===== src/rtl/paddle.sv =====
// Player paddle: debounced up/down buttons move the paddle once per frame at the
// start of vertical blank; the paddle is rendered as a registered 1-bit video term.
module paddle #(
  parameter int H_VISIBLE       = 640,
  parameter int V_VISIBLE       = 480,
  parameter int PADDLE_X        = 16,
  parameter int PADDLE_W        = 8,
  parameter int PADDLE_H        = 64,
  parameter int SPEED           = 4,
  parameter int DEBOUNCE_CYCLES = 250000
) (
  input  logic       i_Clk,
  input  logic       i_Reset,
  input  logic       i_Btn_Up,
  input  logic       i_Btn_Down,
  input  logic [9:0] i_HSync_Pos,
  input  logic [9:0] i_VSync_Pos,
  output logic [9:0] o_Paddle_Y,
  output logic       o_Video
);

  localparam int          CNT_W   = $clog2(DEBOUNCE_CYCLES + 1);
  localparam logic [CNT_W-1:0] CNT_MAX = CNT_W'(DEBOUNCE_CYCLES - 1);
  localparam logic [10:0] Y_MAX   = 11'(V_VISIBLE - PADDLE_H);
  localparam logic [9:0]  Y_RESET = 10'((V_VISIBLE - PADDLE_H) / 2);

  typedef enum logic [1:0] {
    MOVE_HOLD = 2'd0,
    MOVE_UP   = 2'd1,
    MOVE_DOWN = 2'd2
  } motion_e;

  // Bit 0 = up button, bit 1 = down button.
  logic [1:0]            sync1_q, sync2_q;
  logic [1:0]            stable_q, stable_d;
  logic [1:0][CNT_W-1:0] cnt_q, cnt_d;
  logic [9:0]            y_q, y_d;
  logic                  video_q, video_d;
  motion_e               motion;
  logic                  tick;

  always_comb begin
    stable_d = stable_q;
    cnt_d    = cnt_q;
    for (int b = 0; b < 2; b++) begin
      if (sync2_q[b] != stable_q[b]) begin
        if (cnt_q[b] == CNT_MAX) begin
          stable_d[b] = sync2_q[b];
          cnt_d[b]    = '0;
        end else begin
          cnt_d[b] = cnt_q[b] + 1'b1;
        end
      end else begin
        cnt_d[b] = '0;
      end
    end
  end

  assign tick = (i_HSync_Pos == 10'd0) && (i_VSync_Pos == 10'(V_VISIBLE));

  always_comb begin
    motion = MOVE_HOLD;
    if (stable_q[0] && !stable_q[1]) begin
      motion = MOVE_UP;
    end else if (stable_q[1] && !stable_q[0]) begin
      motion = MOVE_DOWN;
    end
  end

  // Down motion is summed in 11 bits so the clamp compare cannot see a wrapped value.
  logic [10:0] down_sum;
  assign down_sum = {1'b0, y_q} + 11'(SPEED);

  always_comb begin
    y_d = y_q;
    if (tick) begin
      unique case (motion)
        MOVE_UP:   y_d = (y_q < 10'(SPEED)) ? 10'd0 : y_q - 10'(SPEED);
        MOVE_DOWN: y_d = (down_sum > Y_MAX) ? Y_MAX[9:0] : down_sum[9:0];
        default:   y_d = y_q;
      endcase
    end
  end

  logic [10:0] h_ext, v_ext, y_ext;
  assign h_ext = {1'b0, i_HSync_Pos};
  assign v_ext = {1'b0, i_VSync_Pos};
  assign y_ext = {1'b0, y_q};

  always_comb begin
    video_d = (h_ext >= 11'(PADDLE_X)) && (h_ext < 11'(PADDLE_X + PADDLE_W)) &&
              (v_ext >= y_ext) && (v_ext < y_ext + 11'(PADDLE_H)) &&
              (h_ext < 11'(H_VISIBLE)) && (v_ext < 11'(V_VISIBLE));
  end

  always_ff @(posedge i_Clk) begin
    if (i_Reset) begin
      sync1_q  <= '0;
      sync2_q  <= '0;
      stable_q <= '0;
      cnt_q    <= '0;
      y_q      <= Y_RESET;
      video_q  <= 1'b0;
    end else begin
      sync1_q  <= {i_Btn_Down, i_Btn_Up};
      sync2_q  <= sync1_q;
      stable_q <= stable_d;
      cnt_q    <= cnt_d;
      y_q      <= y_d;
      video_q  <= video_d;
    end
  end

  assign o_Paddle_Y = y_q;
  assign o_Video    = video_q;

endmodule


===== config.mk =====
export PLATFORM = ihp-sg13g2
export DESIGN_NAME = paddle
export DESIGN_NICKNAME = d
export VERILOG_FILES = /design/src/rtl/paddle.sv
export SDC_FILE = /design/constraint.sdc
export NUM_CORES = 1
export LEC_CHECK = 0
export ABC_AREA = 1
export BUFFER_PORTS_ARGS = -buffer_cell sg13g2_buf_4
export CAP_MARGIN = 15
export CORE_MARGIN = 18
export CORE_UTILIZATION = 55
export DETAILED_ROUTE_END_ITERATION = 8
export PLACE_DENSITY = 0.85
export REMOVE_ABC_BUFFERS = 1
export SLEW_MARGIN = 10
export SYNTH_ARGS = -nofsm -noshare
export SYNTH_HDL_FRONTEND = slang
export SYNTH_SLANG_ARGS = --single-unit

===== constraint.sdc =====
create_clock -name i_Clk -period 1.8 [get_ports i_Clk]
set_input_delay 0.18 -clock i_Clk [delete_from_list [all_inputs] [get_ports i_Clk]]
set_output_delay 0.18 -clock i_Clk [all_outputs]
set_load 0.02 [all_outputs]

* Yosys cells after proc, flatten, opt, wreduce, memory -nomap -nowiden
Index checks and enable logic that the tools add are counted.
** Operators by class
- $add $sub $neg :: 5
- Magnitude comparators :: 8
- Eq/ne operators :: 7
- Multiplexer cells :: 5
- Bitwise operators :: 2
- Reductions and logical operators :: 17
** Operators by type and width (count)
- $add A18 B1 Y18 const B :: 2
- $eq A18 B18 Y1 const B :: 2
- $mux W10 :: 2
- $pmux W10 S2 :: 1
- $add A10 B3 Y11 const B :: 1
- $add A10 B7 Y11 const B :: 1
- $gt A11 B9 Y1 const B :: 1
- $lt A10 B11 Y1 :: 1
- $eq A10 B9 Y1 const B :: 1
- $ge A10 B10 Y1 :: 1
- $ge A10 B5 Y1 const B :: 1
- $logic_not A10 Y1 :: 1
- $lt A10 B10 Y1 const B :: 1
- $lt A10 B3 Y1 const B :: 1
- $lt A10 B5 Y1 const B :: 1
- $lt A10 B9 Y1 const B :: 1
- $sub A10 B3 Y10 const B :: 1
- $logic_and A1 B1 Y1 :: 8
- $reduce_and A2 Y1 :: 3
- $reduce_or A3 Y1 :: 2
- $mux W2 :: 2
- $eq A2 B1 Y1 const B :: 1
- $eq A2 B2 Y1 const B :: 1
- $logic_not A1 Y1 :: 2
- other kinds (3) :: 5
** Word-level totals
- Bits in registers :: 53
- Output and inout bits :: 11
- Logic and storage cells :: 52

* Depth between registers and ports, before layout
Gate-level depths: netlist (run 1).
- Depth after elaboration :: 7
- Depth in mapped cells :: 13
- Mapped depth without buffers :: 13

* Worst setup path after synthesis (run 1)
No wires, ideal clock.
- Path kind :: reg-to-reg
- Start :: register cnt_q[18] in the netlist's numbering
- End :: register cnt_q[35] in the netlist's numbering
- Data arrival time :: 1.317 ns
- Required time :: 1.676 ns
- Path slack :: 0.360 ns
- Cell stages (with the launch flop) :: 13
- Buffers on the path :: 0
- Period minus slack after synthesis :: 1.440 ns
- Cell sequence :: dfrbpq_1 > nand2_2 > nor2b_2 > nand2_2 > nor2_2 > nand3_1 > nor2_2 > nand3_1 > nor3_2 > nand3_1 > nor2b_1 > xnor2_1 > nor2_1
** On the way
- Longest elaborated chain between the ends :: 2
** RTL lines
- from (decl) :: line 36 : logic [1:0][CNT_W-1:0] cnt_q, cnt_d;
- from (signal assigned) :: line 108 : cnt_q <= cnt_d;
- branches (longest 2 deep; another with $add A18 B1 Y18)
Several ways; the timed one is not identified.
A chain may end at the register's enable or synchronous reset.

* Worst setup path after layout (run 1)
Same ends and word-level chain as after synthesis.

==> results of run 1 <==
[cell families (layout without fill, tap and decap cells)]
| family | Yosys count | after routing |
|---|---|---|
| simple gates | 200 | 200 |
| other cells | 2 | 53 |
| xor+xnor | 7 | 7 |
| flops | 51 | 51 |
| compound gates | 43 | 43 |
| buf+inv | 64 | 125 |
[how the worst max path moves through the flow]
stage                           end  cells after the start                 start
2_1_floorplan  cnt_q[35]$_SDFF_PP0_                     12  cnt_q[18]$_SDFF_PP0_
3_3_place_gp   cnt_q[35]$_SDFF_PP0_                     12  cnt_q[18]$_SDFF_PP0_
3_5_place_dp   cnt_q[35]$_SDFF_PP0_                     12  cnt_q[18]$_SDFF_PP0_
4_1_cts        cnt_q[35]$_SDFF_PP0_                     12  cnt_q[18]$_SDFF_PP0_
5_1_grt        cnt_q[17]$_SDFF_PP0_                     11   cnt_q[0]$_SDFF_PP0_
6_report       cnt_q[35]$_SDFF_PP0_                     12  cnt_q[18]$_SDFF_PP0_
[final cells by class]
| class | count | area share (%) |
|---|---|---|
| Multi-Input combinational cell | 250 | 36.1 |
| Tie cell | 53 | 6.18 |
| Sequential cell | 51 | 40.2 |
| Timing Repair Buffer | 54 | 10.1 |
| Clock inverter | 5 | 0.438 |
| Clock buffer | 9 | 2.10 |
| Inverter | 57 | 4.99 |
[metrics by stage]
| stage | setup slack (ps) | total power [mW] | instance area (µm²) | hold slack (ps) |
|---|---|---|---|---|
| after global routing | -15.1 | 2.10 | 6220 | 64.4 |
| after global placement | 270 | 1.61 | 5970 | 249 |
| final | 113 | 2.04 | 6220 | 91.5 |
| after CTS | 103 | 2.05 | 6120 | 77.8 |
| after detailed placement | 122 | 1.62 | 5970 | 255 |
| after floorplan | 354 | 1.57 | 5440 | 233 |
[flip-flops by register name, indices dropped and copies added (netlist names)]
signal,cells
stable_q,2
o_Video,1
o_Paddle_Y,8
cnt_q,36
sync1_q,2
sync2_q,2
[power by group through the flow]
| stage | Clock (mW) | Combinational [mW] | Sequential, mW |
|---|---|---|---|
| floorplan | 0 | 0.0300 | 1.54 |
| global placement | 0 | 0.0679 | 1.55 |
| detailed placement | 0 | 0.0699 | 1.55 |
| CTS | 0.461 | 0.0701 | 1.52 |
| global route | 0.498 | 0.0805 | 1.52 |
| finish | 0.440 | 0.0721 | 1.52 |
[per-layer routing]
metal	wire length, µm	part of all wire, %	track usage, %
Metal2	4730	55	18.9
Metal3	3410	40	10.1
Metal4	412	4.8	0.0813
Metal5	3	0.035	0
[repair_timing]
action / 4_1_cts / 5_1_grt
setup buffers: 0 / 13
resized for setup: 0 / 0
setup endpoints to repair: 0 / 7
endpoints found under the hold margin: 0 / 0
[cells in the mapped netlist]
| cell type | number |
|---|---|
| xnor2_1 | 6 |
| or3_1 | 1 |
| dfrbpq_1 | 51 |
| o21ai_1 | 22 |
| and3_1 | 1 |
| buf_1 | 7 |
| tiehi | 1 |
| nand4_1 | 8 |
| nand2_1 | 31 |
| nand2_2 | 3 |
| nor3_2 | 5 |
| a221oi_1 | 1 |
| a22oi_1 | 7 |
| tielo | 1 |
| nor2b_1 | 13 |
| nor4_1 | 9 |
| nor2b_2 | 1 |
| nor2_2 | 3 |
| nor2_1 | 65 |
| xor2_1 | 1 |
| inv_1 | 57 |
| nand2b_1 | 4 |
| nand3_1 | 14 |
| nor3_1 | 38 |
| nand3b_1 | 1 |
| and2_1 | 3 |
| a21oi_1 | 13 |
[worst register-to-register path, stage delays in order (launching register included)]
cell	delay [ps]
dfrbpq_1	210
nand2_2	70
nor2b_2	80
nand2_2	70
nor2_2	70
nand3_1	160
nor2_2	110
nand3_1	180
nor3_2	150
nand3_1	220
nor2b_1	120
xnor2_1	110
nor2_1	50
[cells in the final DEF, fill, tap and decap left out, types with 5 or more instances in the layout]
cell type,instances
buf_4,41
xnor2_1,6
nor2_1,65
a21oi_1,13
buf_1,21
nand2_1,31
nor2b_1,13
nand3_1,14
nor3_2,5
o21ai_1,22
nor3_1,38
nor4_1,9
dfrbpq_1,51
nand4_1,8
a22oi_1,7
tiehi,51
inv_1,62
==> impl_results.md, run 1 <==
* Outcome: finished clean
* P&R area growth vs syn at 21.6%
* Number of fill cells in the layout at 465
* CP Max Fanout at 4
* Family with the most delay on the worst path: simple AND/OR/NAND/NOR gates
* Reg area at 2500 µm²
* Cells after Synth at 367
* Switch Pwr at 288 µW
* Die span in y at 132 µm
* Worst Hold Depth at 2
* Sw frac at 14.2%
* Hold Fails Final Rpt at 0
* CTS tree: done
* Critical path cell sequence: nand2_2 -> nor2b_2 -> nand2_2 -> nor2_2 -> nand3_1 -> nor2_2 -> nand3_1 -> nor3_2 -> nand3_1 -> nor2b_1 -> xnor2_1 -> nor2_1
* CTS Buffer Depth at 2
* WL per Instance at 17.9 µm
* Comb power frac at 3.5%
* Max-Cap Viols at 0
* Post-CTS Hold Buffers at 0
* Core Region at 9070 µm²
* Port buffer count at 32
* Initial antenna violation count at 0
* Leak at 201 nW
* WP data arrival at 1810 ps
* Skew-Pair Late Insertion Delay at 240 ps
* Complex-gate fraction of the synthesized area at 7.97%
* Area of the die at 17,500 µm²
* GRT Total Usage at 6.98%
* Iter 0 DRT Violations at 233
* Netlist cell types at 27
* First-pass GRT wire length at 14,000 µm
* Startpoint types: flop
* Antenna viol nets, final at 0
* WL final at 8560 µm
* Rel. slew slack at 85.0%
* Worst-margin pin slew at 376 ps
* Mux share of post-synthesis cell area at 0%
* Fin. max-slew vios at 0
* Post-synth top area cell: dfrbpq_1
* Post-synthesis simple-gate area fraction at 33.9%
* Clock Power Share at 21.6%
* DIE WIDTH at 132 µm
* Worst Hold Class: in2reg
* Vias per std cell at 5.45
* CP endpoint kind: flop
* Seq/Total Area, Yosys at 48.8%
* Area share of the largest cell type after synthesis at 48.8%
* Synth warn at 1
* Clk pin slew, worst setup/hold paths at 50 ps
* Final #Nets at 500
* Grt ovf at 0
* Crit Path Category: reg2reg
* CP max stage delay at 220 ps
* DR vias at 2,610
* Synth Area per Inst at 13.9 µm²
* HPWL after detailed placement at 6780 µm
* Synth Register Bits at 51
* Final Non-Filler Cells at 479
* Sink Count at 51
* Largest net degree at the start of global routing at 9
* Period utilization at 93.7%
* Worst R2R Path Depth at 12
* Worst Hold Launch: i_Btn_Down
* Min Tclk post-route at 1690 ps
* I/O pins at 35
* Worst Path Required at 1920 ps
* Share of cells above drive strength 1 at 11.3%
* Slowest-stage cell, CP: nand3_1
* Rows at 25
* CP Buf/Inv Count at 0
* H-tree depth at 3
* Worst r2r src: cnt_q[18]$_SDFF_PP0_
* Largest family of logic cells by synthesized area: simple AND/OR/NAND/NOR gates
* Area of the multi-input gates at 2240 µm²
* PwrDens at 327 nW/µm²
* Clock Skew at 8.74 ps
* Post-Syn Area at 5120 µm²
* Vias in the first global route at 2,504
* Reg power frac at 74.8%
* Tapcell count at 0
* Int Power at 1.75 mW
* Most used cell, CP: nand3_1
* Dpl cells at 452
* Top cells by area, synth: dfrbpq_1, nor2_1, nor3_1
* F_max at 0.593 GHz
* Fin util at 68.6%
* WHS Endpoint: sync1_q[1]$_SDFF_PP0_
* Residual DRC at 0
* Clk root buf: buf_4
* Setup TNS at 0 ps
* Max-fanout violation count at 0
* Routability congestion estimate at 0.463
* VDD IR max at 3.88 mV
* Antenna diodes at 0
* RR Endpoint: cnt_q[35]$_SDFF_PP0_
* TritonRoute pass-1 iters at 4
* Final Setup Violations at 0
* Initial Util at 56.4%
* Area share of xor/xnor cells in the synthesized design at 1.99%
* CTS buffer count at 9
* R2R setup slack at 110 ps
(Power assumes the default switching activity.)
==> run 2, diff against run 1 <==
--- a/config.mk
+++ b/config.mk
@@ -9,7 +9,7 @@
 export BUFFER_PORTS_ARGS = -buffer_cell sg13g2_buf_4
 export CAP_MARGIN = 15
 export CORE_MARGIN = 18
-export CORE_UTILIZATION = 55
+export CORE_UTILIZATION = 53
 export DETAILED_ROUTE_END_ITERATION = 8
 export PLACE_DENSITY = 0.85
 export REMOVE_ABC_BUFFERS = 1
==> constraint.sdc (replaced) <==
create_clock -name i_Clk -period 1.4 [get_ports i_Clk]
set_input_delay 0.14 -clock i_Clk [delete_from_list [all_inputs] [get_ports i_Clk]]
set_output_delay 0.14 -clock i_Clk [all_outputs]
set_load 0.02 [all_outputs]
==> impl_results.md, run 2 (synthesized netlist as in run 1, its figures left out) <==
* Clk pin slew, worst setup/hold paths at 50 ps (about the same)
* CTS Buffer Depth at 2 (unchanged)
* CP max stage delay at 200 ps (-20 ps)
* Antenna diodes at 0 (unchanged)
* CP Buf/Inv Count at 1 (+1)
* CP Max Fanout at 3 (-1)
* Critical path cell sequence: nand2_2 -> nor2b_2 -> nand2_2 -> nor2_2 -> nand3_1 -> nor2_2 -> nand3_1 -> nor3_2 -> nand3_1 -> buf_2 -> nor3_2 -> nor2_1 -> nor2_1
* Clock Skew at 7.78 ps (-0.956 ps)
* Worst Path Required at 1510 ps (-410 ps)
* WP data arrival at 1560 ps (-250 ps)
* Pwr Total at 2.63 mW (+29%)
* P&R area growth vs syn at 28.8%
* VDD IR max at 5.02 mV (+29%)
* Vias in the first global route at 2,637 (+5.3%)
* PwrDens at 399 nW/µm² (+22%)
* WL final at 9380 µm (+9.6%)
* Comb power frac at 3.7% (+0.2 points)
* Core Region at 9250 µm² (+2.0%)
* GRT Total Usage at 7.21% (+0.23 points)
* Rel. slew slack at 88.9% (+3.9 points)
* Sink Count at 51 (unchanged)
* F_max at 0.689 GHz (+16%)
* Worst r2r src: cnt_q[18]$_SDFF_PP0_
* Fin. max-slew vios at 0 (unchanged)
* First-pass GRT wire length at 14,900 µm (+6.2%)
* Skew-Pair Late Insertion Delay at 230 ps (about the same)
* Startpoint types: flop
* Worst-margin pin slew at 279 ps (-97.4 ps)
* Worst Hold Depth at 2 (unchanged)
* Area of the multi-input gates at 2320 µm² (+3.6%)
* Initial antenna violation count at 0 (unchanged)
* RR Endpoint: cnt_q[34]$_SDFF_PP0_
* Metal3 routed WL at 3560 µm (+4.4%)
* Commonest non-fill, non-tap cell in the layout: nor2_1
* Max Used Layer: Metal4
* TritonRoute pass-1 iters at 4 (unchanged)
* Worst R2R Path Depth at 13 (+1)
* HPWL after detailed placement at 6940 µm (+2.4%)
* Residual DRC at 0 (unchanged)
* Final worst slack at -50.4 ps (-164 ps)
* Leak at 197 nW (-1.7%)
* Worst Hold Class: in2reg
* Family with the most delay on the worst path: simple AND/OR/NAND/NOR gates
* Clk root buf: buf_4
* Final Setup Violations at 8 (+8)
* CTS tree: done
* Post-CTS Hold Buffers at 0 (unchanged)
* CTS buffer count at 9 (unchanged)
* Number of fill cells in the layout at 443 (-4.7%)
* Initial Util at 55.3% (-1.1 points)
* Hold Fails Final Rpt at 0 (unchanged)
* Failing checks: negative setup slack
* WHS Endpoint: sync1_q[1]$_SDFF_PP0_
* Int Power at 2.25 mW (+29%)
* Most frequent cells in the layout: nor2_1, inv_1, tiehi
* Tapcell count at 0 (unchanged)
* Clock Power Share at 21.8% (+0.2 points)
* Grt ovf at 0 (unchanged)
* DRT Metal2 WL at 5320 µm (+13%)
* Antenna viol nets, final at 0 (unchanged)
* Routed wl Metal4 at 496 µm (+20%)
* Most used cell, CP: nand3_1
* Routability congestion estimate at 0.462 (-0.13%)
* I/O pins at 35 (unchanged)
* Max-fanout violation count at 0 (unchanged)
* WL per Instance at 18.4 µm (+2.8%)
* DIE WIDTH at 134 µm (+1.4%)
* Iter 0 DRT Violations at 167 (-28%)
* Outcome: finished, violations left
* Reg power frac at 74.5% (-0.3 points)
* Min Tclk post-route at 1450 ps (-236 ps)
* Switch Pwr at 380 µW (+32%)
* Port buffer count at 32 (unchanged)
* Rows at 25 (unchanged)
* DR vias at 2,759 (+5.7%)
* Die span in y at 134 µm (+1.4%)
* Max-Cap Viols at 0 (unchanged)
* Share of cells above drive strength 1 at 18.2% (+6.9 points)
* Sw frac at 14.4% (+0.30 points)
* Setup TNS at -271 ps (-271 ps)
* Biggest register: cnt_q
* Vias per std cell at 5.40 (-0.91%)
* Slowest-stage cell, CP: dfrbpq_2
* RSZ-0062 raised after global routing: yes
* Reg area at 2510 µm² (+0.58%)
* CP endpoint kind: flop
* Worst Hold Launch: i_Btn_Down
* Area of the die at 18,000 µm² (+2.7%)
* CP Launch Point: cnt_q[18]$_SDFF_PP0_
* Crit Path Category: reg2reg
* Period utilization at 104% (+9.9 points)
* Largest net degree at the start of global routing at 9 (unchanged)
* R2R setup slack at -50 ps (-160 ps)
* H-tree depth at 3 (unchanged)
* Fin util at 71.2% (+2.7 points)
* Final #Nets at 532 (+6.4%)
* Number of flip-flops in the largest register at 36 (unchanged)
## run 2: changes by cell type in the layout (fill, tap and decap cells not counted), moves of 4 or more
cell / previous run / this run
buf_1: 21 / 43
buf_2: 1 / 10
dfrbpq_1: 51 / 43
dfrbpq_2: 0 / 8
inv_1: 62 / 57
inv_2: 0 / 4
nand2_1: 31 / 27
nand2_2: 3 / 7
nor2_1: 65 / 61
nor2_2: 3 / 7
nor3_1: 38 / 32
nor3_2: 5 / 11
## run 2: final cells by class
type                       instances  share of cell area (%)
timing repair buffer              86                    13.5
clock buffer                       9                    1.98
tie                               53                    5.84
sequential                        51                    38.1
clock inverter                     5                   0.413
multi-input combinational        250                    35.2
inverter                          57                    4.90
## run 2: power by group through the flow
| stage | registers [mW] | logic (mW) | clock network (mW) |
|---|---|---|---|
| CTS | 1.96 | 0.0896 | 0.596 |
| finish | 1.96 | 0.0968 | 0.575 |
| floorplan | 1.99 | 0.0385 | 0 |
| global route | 1.96 | 0.108 | 0.645 |
| detailed placement | 1.99 | 0.0890 | 0 |
| global placement | 1.99 | 0.0870 | 0 |
## run 2: layer usage
metal	global-route usage [%]	vias up
Metal2	20.0	1196
Metal1	-	1472
Metal3	10.1	91
Metal5	0	-
Metal4	0	0
## run 2: repair_timing
action | 4_1_cts | 5_1_grt
resized for setup | 4 | 39
pin swaps | 5 | 19
endpoints found under the setup margin | 6 | 28
hold endpoints to repair | 0 | 0
setup buffers | 20 | 29
## run 2: worst max path at each step
stage | endpoint | slack, ps | cells after the start
2_1_floorplan | cnt_q[35]$_SDFF_PP0_ | -50 | 12
3_3_place_gp | cnt_q[35]$_SDFF_PP0_ | 10 | 12
3_5_place_dp | cnt_q[34]$_SDFF_PP0_ | -100 | 13
4_1_cts | cnt_q[34]$_SDFF_PP0_ | -30 | 14
5_1_grt | cnt_q[34]$_SDFF_PP0_ | -230 | 13
6_report | cnt_q[34]$_SDFF_PP0_ | -50 | 13
## run 2: metrics by stage
step           cells  hold slack [ps]  instance area (µm²)  setup slack (ps)
5_1_grt          511             38.1                 6590              -229
3_5_place_dp     467              250                 6070             -99.5
6_report         511             58.8                 6590             -50.4
3_3_place_gp     467              248                 6070              13.6
2_1_floorplan    411              193                 5440             -45.7
4_1_cts          501             48.1                 6380             -31.5
## run 2: worst reg2reg max path, stage by stage, from the launching register on
cell	delay, ps
dfrbpq_2	200
nand2_2	60
nor2b_2	70
nand2_2	60
nor2_2	60
nand3_1	110
nor2_2	80
nand3_1	110
nor3_2	110
nand3_1	130
buf_2	120
nor3_2	100
nor2_1	50
nor2_1	70
==> run 3, diff against run 2 <==
--- a/config.mk
+++ b/config.mk
@@ -6,12 +6,12 @@
 export NUM_CORES = 1
 export LEC_CHECK = 0
 export ABC_AREA = 1
-export BUFFER_PORTS_ARGS = -buffer_cell sg13g2_buf_4
 export CAP_MARGIN = 15
 export CORE_MARGIN = 18
-export CORE_UTILIZATION = 53
+export CORE_UTILIZATION = 56
 export DETAILED_ROUTE_END_ITERATION = 8
-export PLACE_DENSITY = 0.85
+export DONT_BUFFER_PORTS = 1
+export PLACE_DENSITY = 0.84
 export REMOVE_ABC_BUFFERS = 1
 export SLEW_MARGIN = 10
 export SYNTH_ARGS = -nofsm -noshare
==> impl_results.md, run 3 (synthesized netlist as in run 1, its figures left out) <==
* Outcome: finished, violations left
* Failing checks: negative setup slack
* DR vias at 2,676 (-3.0%)
* Startpoint types: flop
* Core Region at 8980 µm² (-2.9%)
* Hold Fails Final Rpt at 0 (unchanged)
* Die span in y at 132 µm (-2.0%)
* Grt ovf at 0 (unchanged)
* Dpl ws at -125 ps (-25.7 ps)
* Setup TNS at -456 ps (-184 ps)
* Vias in the first global route at 2,633 (-0.15%)
* WL per Instance at 18.9 µm (+2.9%)
* Max-Cap Viols at 0 (unchanged)
* Critical path cell sequence: nand2_2 -> nor2b_2 -> nand2_2 -> nor2_2 -> nand3_1 -> nor2_2 -> nand3_1 -> nor3_2 -> nand3_1 -> buf_4 -> nor3_2 -> buf_1 -> nor3_1
* Pwr Total at 2.57 mW (-2.4%)
* Residual DRC at 0 (unchanged)
* Period utilization at 109% (+5.0 points)
* Metal3 routed WL at 3460 µm (-2.8%)
* Vias per std cell at 5.49 (+1.8%)
* Tapcell count at 0 (unchanged)
* Number of flip-flops in the largest register at 36 (unchanged)
* CP Launch Point: cnt_q[18]$_SDFF_PP0_
* CTS tree: done
* Share of cells above drive strength 1 at 11.3% (-6.9 points)
* Final Setup Violations at 5 (-3)
* HPWL after detailed placement at 6640 µm (-4.4%)
* TritonRoute pass-1 iters at 4 (unchanged)
* Number of fill cells in the layout at 450 (+1.6%)
* Sink Count at 51 (unchanged)
* DIE WIDTH at 132 µm (-2.0%)
* Most used cell, CP: nand3_1
* Worst Hold Launch: i_Reset
* CP endpoint kind: flop
* CTS Buffer Depth at 2 (unchanged)
* Port buffer count at 0 (-100%)
* DRT Metal2 WL at 5270 µm (-0.98%)
* Final hold slack at 33.6 ps (-25.2 ps)
* Skew-Pair Late Insertion Delay at 230 ps (about the same)
* Initial Util at 57.0% (+1.7 points)
* Worst Path Required at 1510 ps (about the same)
* Initial antenna violation count at 0 (unchanged)
* Iter 0 DRT Violations at 134 (-20%)
* Antenna viol nets, final at 0 (unchanged)
* Clock Skew at 6.77 ps (-1.02 ps)
* P&R area growth vs syn at 21.1%
* H-tree depth at 3 (unchanged)
* CP max stage delay at 200 ps (about the same)
* Fin util at 69.0% (-2.3 points)
* Most frequent cells in the layout: inv_1, nor2_1, tiehi
* F_max at 0.658 GHz (-4.6%)
* Final worst slack at -120 ps (-69.6 ps)
* Routed wl Metal4 at 467 µm (-5.8%)
* Antenna diodes at 0 (unchanged)
* Fin. max-slew vios at 0 (unchanged)
* Rows at 25 (unchanged)
* WP data arrival at 1630 ps (+70 ps)
* Min Tclk post-route at 1520 ps (+69.6 ps)
* Worst-margin pin slew at 257 ps (-21.1 ps)
* Routability congestion estimate at 0.476 (+3.0%)
* CTS buffer count at 9 (unchanged)
* RSZ-0062 raised after global routing: yes
* Final #Nets at 508 (-4.5%)
* PwrDens at 415 nW/µm² (+3.9%)
* Worst Hold Class: in2reg
* Leak at 197 nW (-0.32%)
* Clk pin slew, worst setup/hold paths at 50 ps (about the same)
* GRT Total Usage at 7.70% (+0.49 points)
* Max-fanout violation count at 0 (unchanged)
* Clk root buf: buf_4
* Area of the die at 17,300 µm² (-3.9%)
* Crit Path Category: reg2reg
* Rel. slew slack at 89.7% (+0.84 points)
* VDD IR max at 3.14 mV (-37%)
* Biggest register: cnt_q
* Largest net degree at the start of global routing at 9 (unchanged)
* CP Max Fanout at 3 (unchanged)
* I/O pins at 35 (unchanged)
* WL final at 9200 µm (-1.9%)
* Worst r2r src: cnt_q[18]$_SDFF_PP0_
* Slowest-stage cell, CP: dfrbpq_2
* First-pass GRT wire length at 15,400 µm (+3.3%)
-- run 3: report_power, final --
part	total, mW	internal (mW)	switching (mW)
Clock	0.549	0.248	0.301
Combinational	0.0589	0.0179	0.0410
Sequential	1.96	1.96	0.00207
-- run 3: layout make-up --
| class | instances | area (µm²) | share of cell area (%) |
|---|---|---|---|
| clock buffers | 9 | 131 | 2.11 |
| clock inverters | 5 | 27.2 | 0.439 |
| inverters | 57 | 318 | 5.13 |
| multi-input cells | 250 | 2320 | 37.5 |
| flip-flops and latches | 51 | 2510 | 40.5 |
| tie cells | 53 | 385 | 6.21 |
| repair buffers | 62 | 504 | 8.14 |
-- run 3: final timing paths --
path	to	slack, ps	cells past startpoint
setup reg to reg	cnt_q[33]$_SDFF_PP0_	-120	13
hold / removal	o_Paddle_Y[7]$_SDFFE_PP1P_	30	2
hold reg to reg	sync2_q[0]$_SDFF_PP0_	260	1
setup / recovery	cnt_q[33]$_SDFF_PP0_	-120	13
-- run 3: per-layer routing --
layer,GRT usage [%],vias up,share of wire [%]
Metal1,-,1428,-
Metal2,21.7,1167,57
Metal3,10.4,81,38
Metal4,0.303,0,5.1
Metal5,0,-,0
-- run 3: critical path, delay by kind of cell, from the launching register on --
family | cells | cell delay [ps]
buffers and inverters | 2 | 210
DFF | 1 | 200
and+or+nand+nor | 11 | 1020
-- run 3: stage by stage --
stage	area (µm²)	std cells
after floorplan	5440	411
after global placement	5660	441
after detailed placement	5660	441
after CTS	6080	486
after global routing	6190	487
final	6190	487
-- run 3: repair_timing --
action	4_1_cts	5_1_grt
setup buffers	28	16
hold buffers	3	0
pin swaps	2	8
hold endpoints to repair	7	0
gates cloned	0	0
endpoints found under the setup margin	7	26
resized for setup	1	31
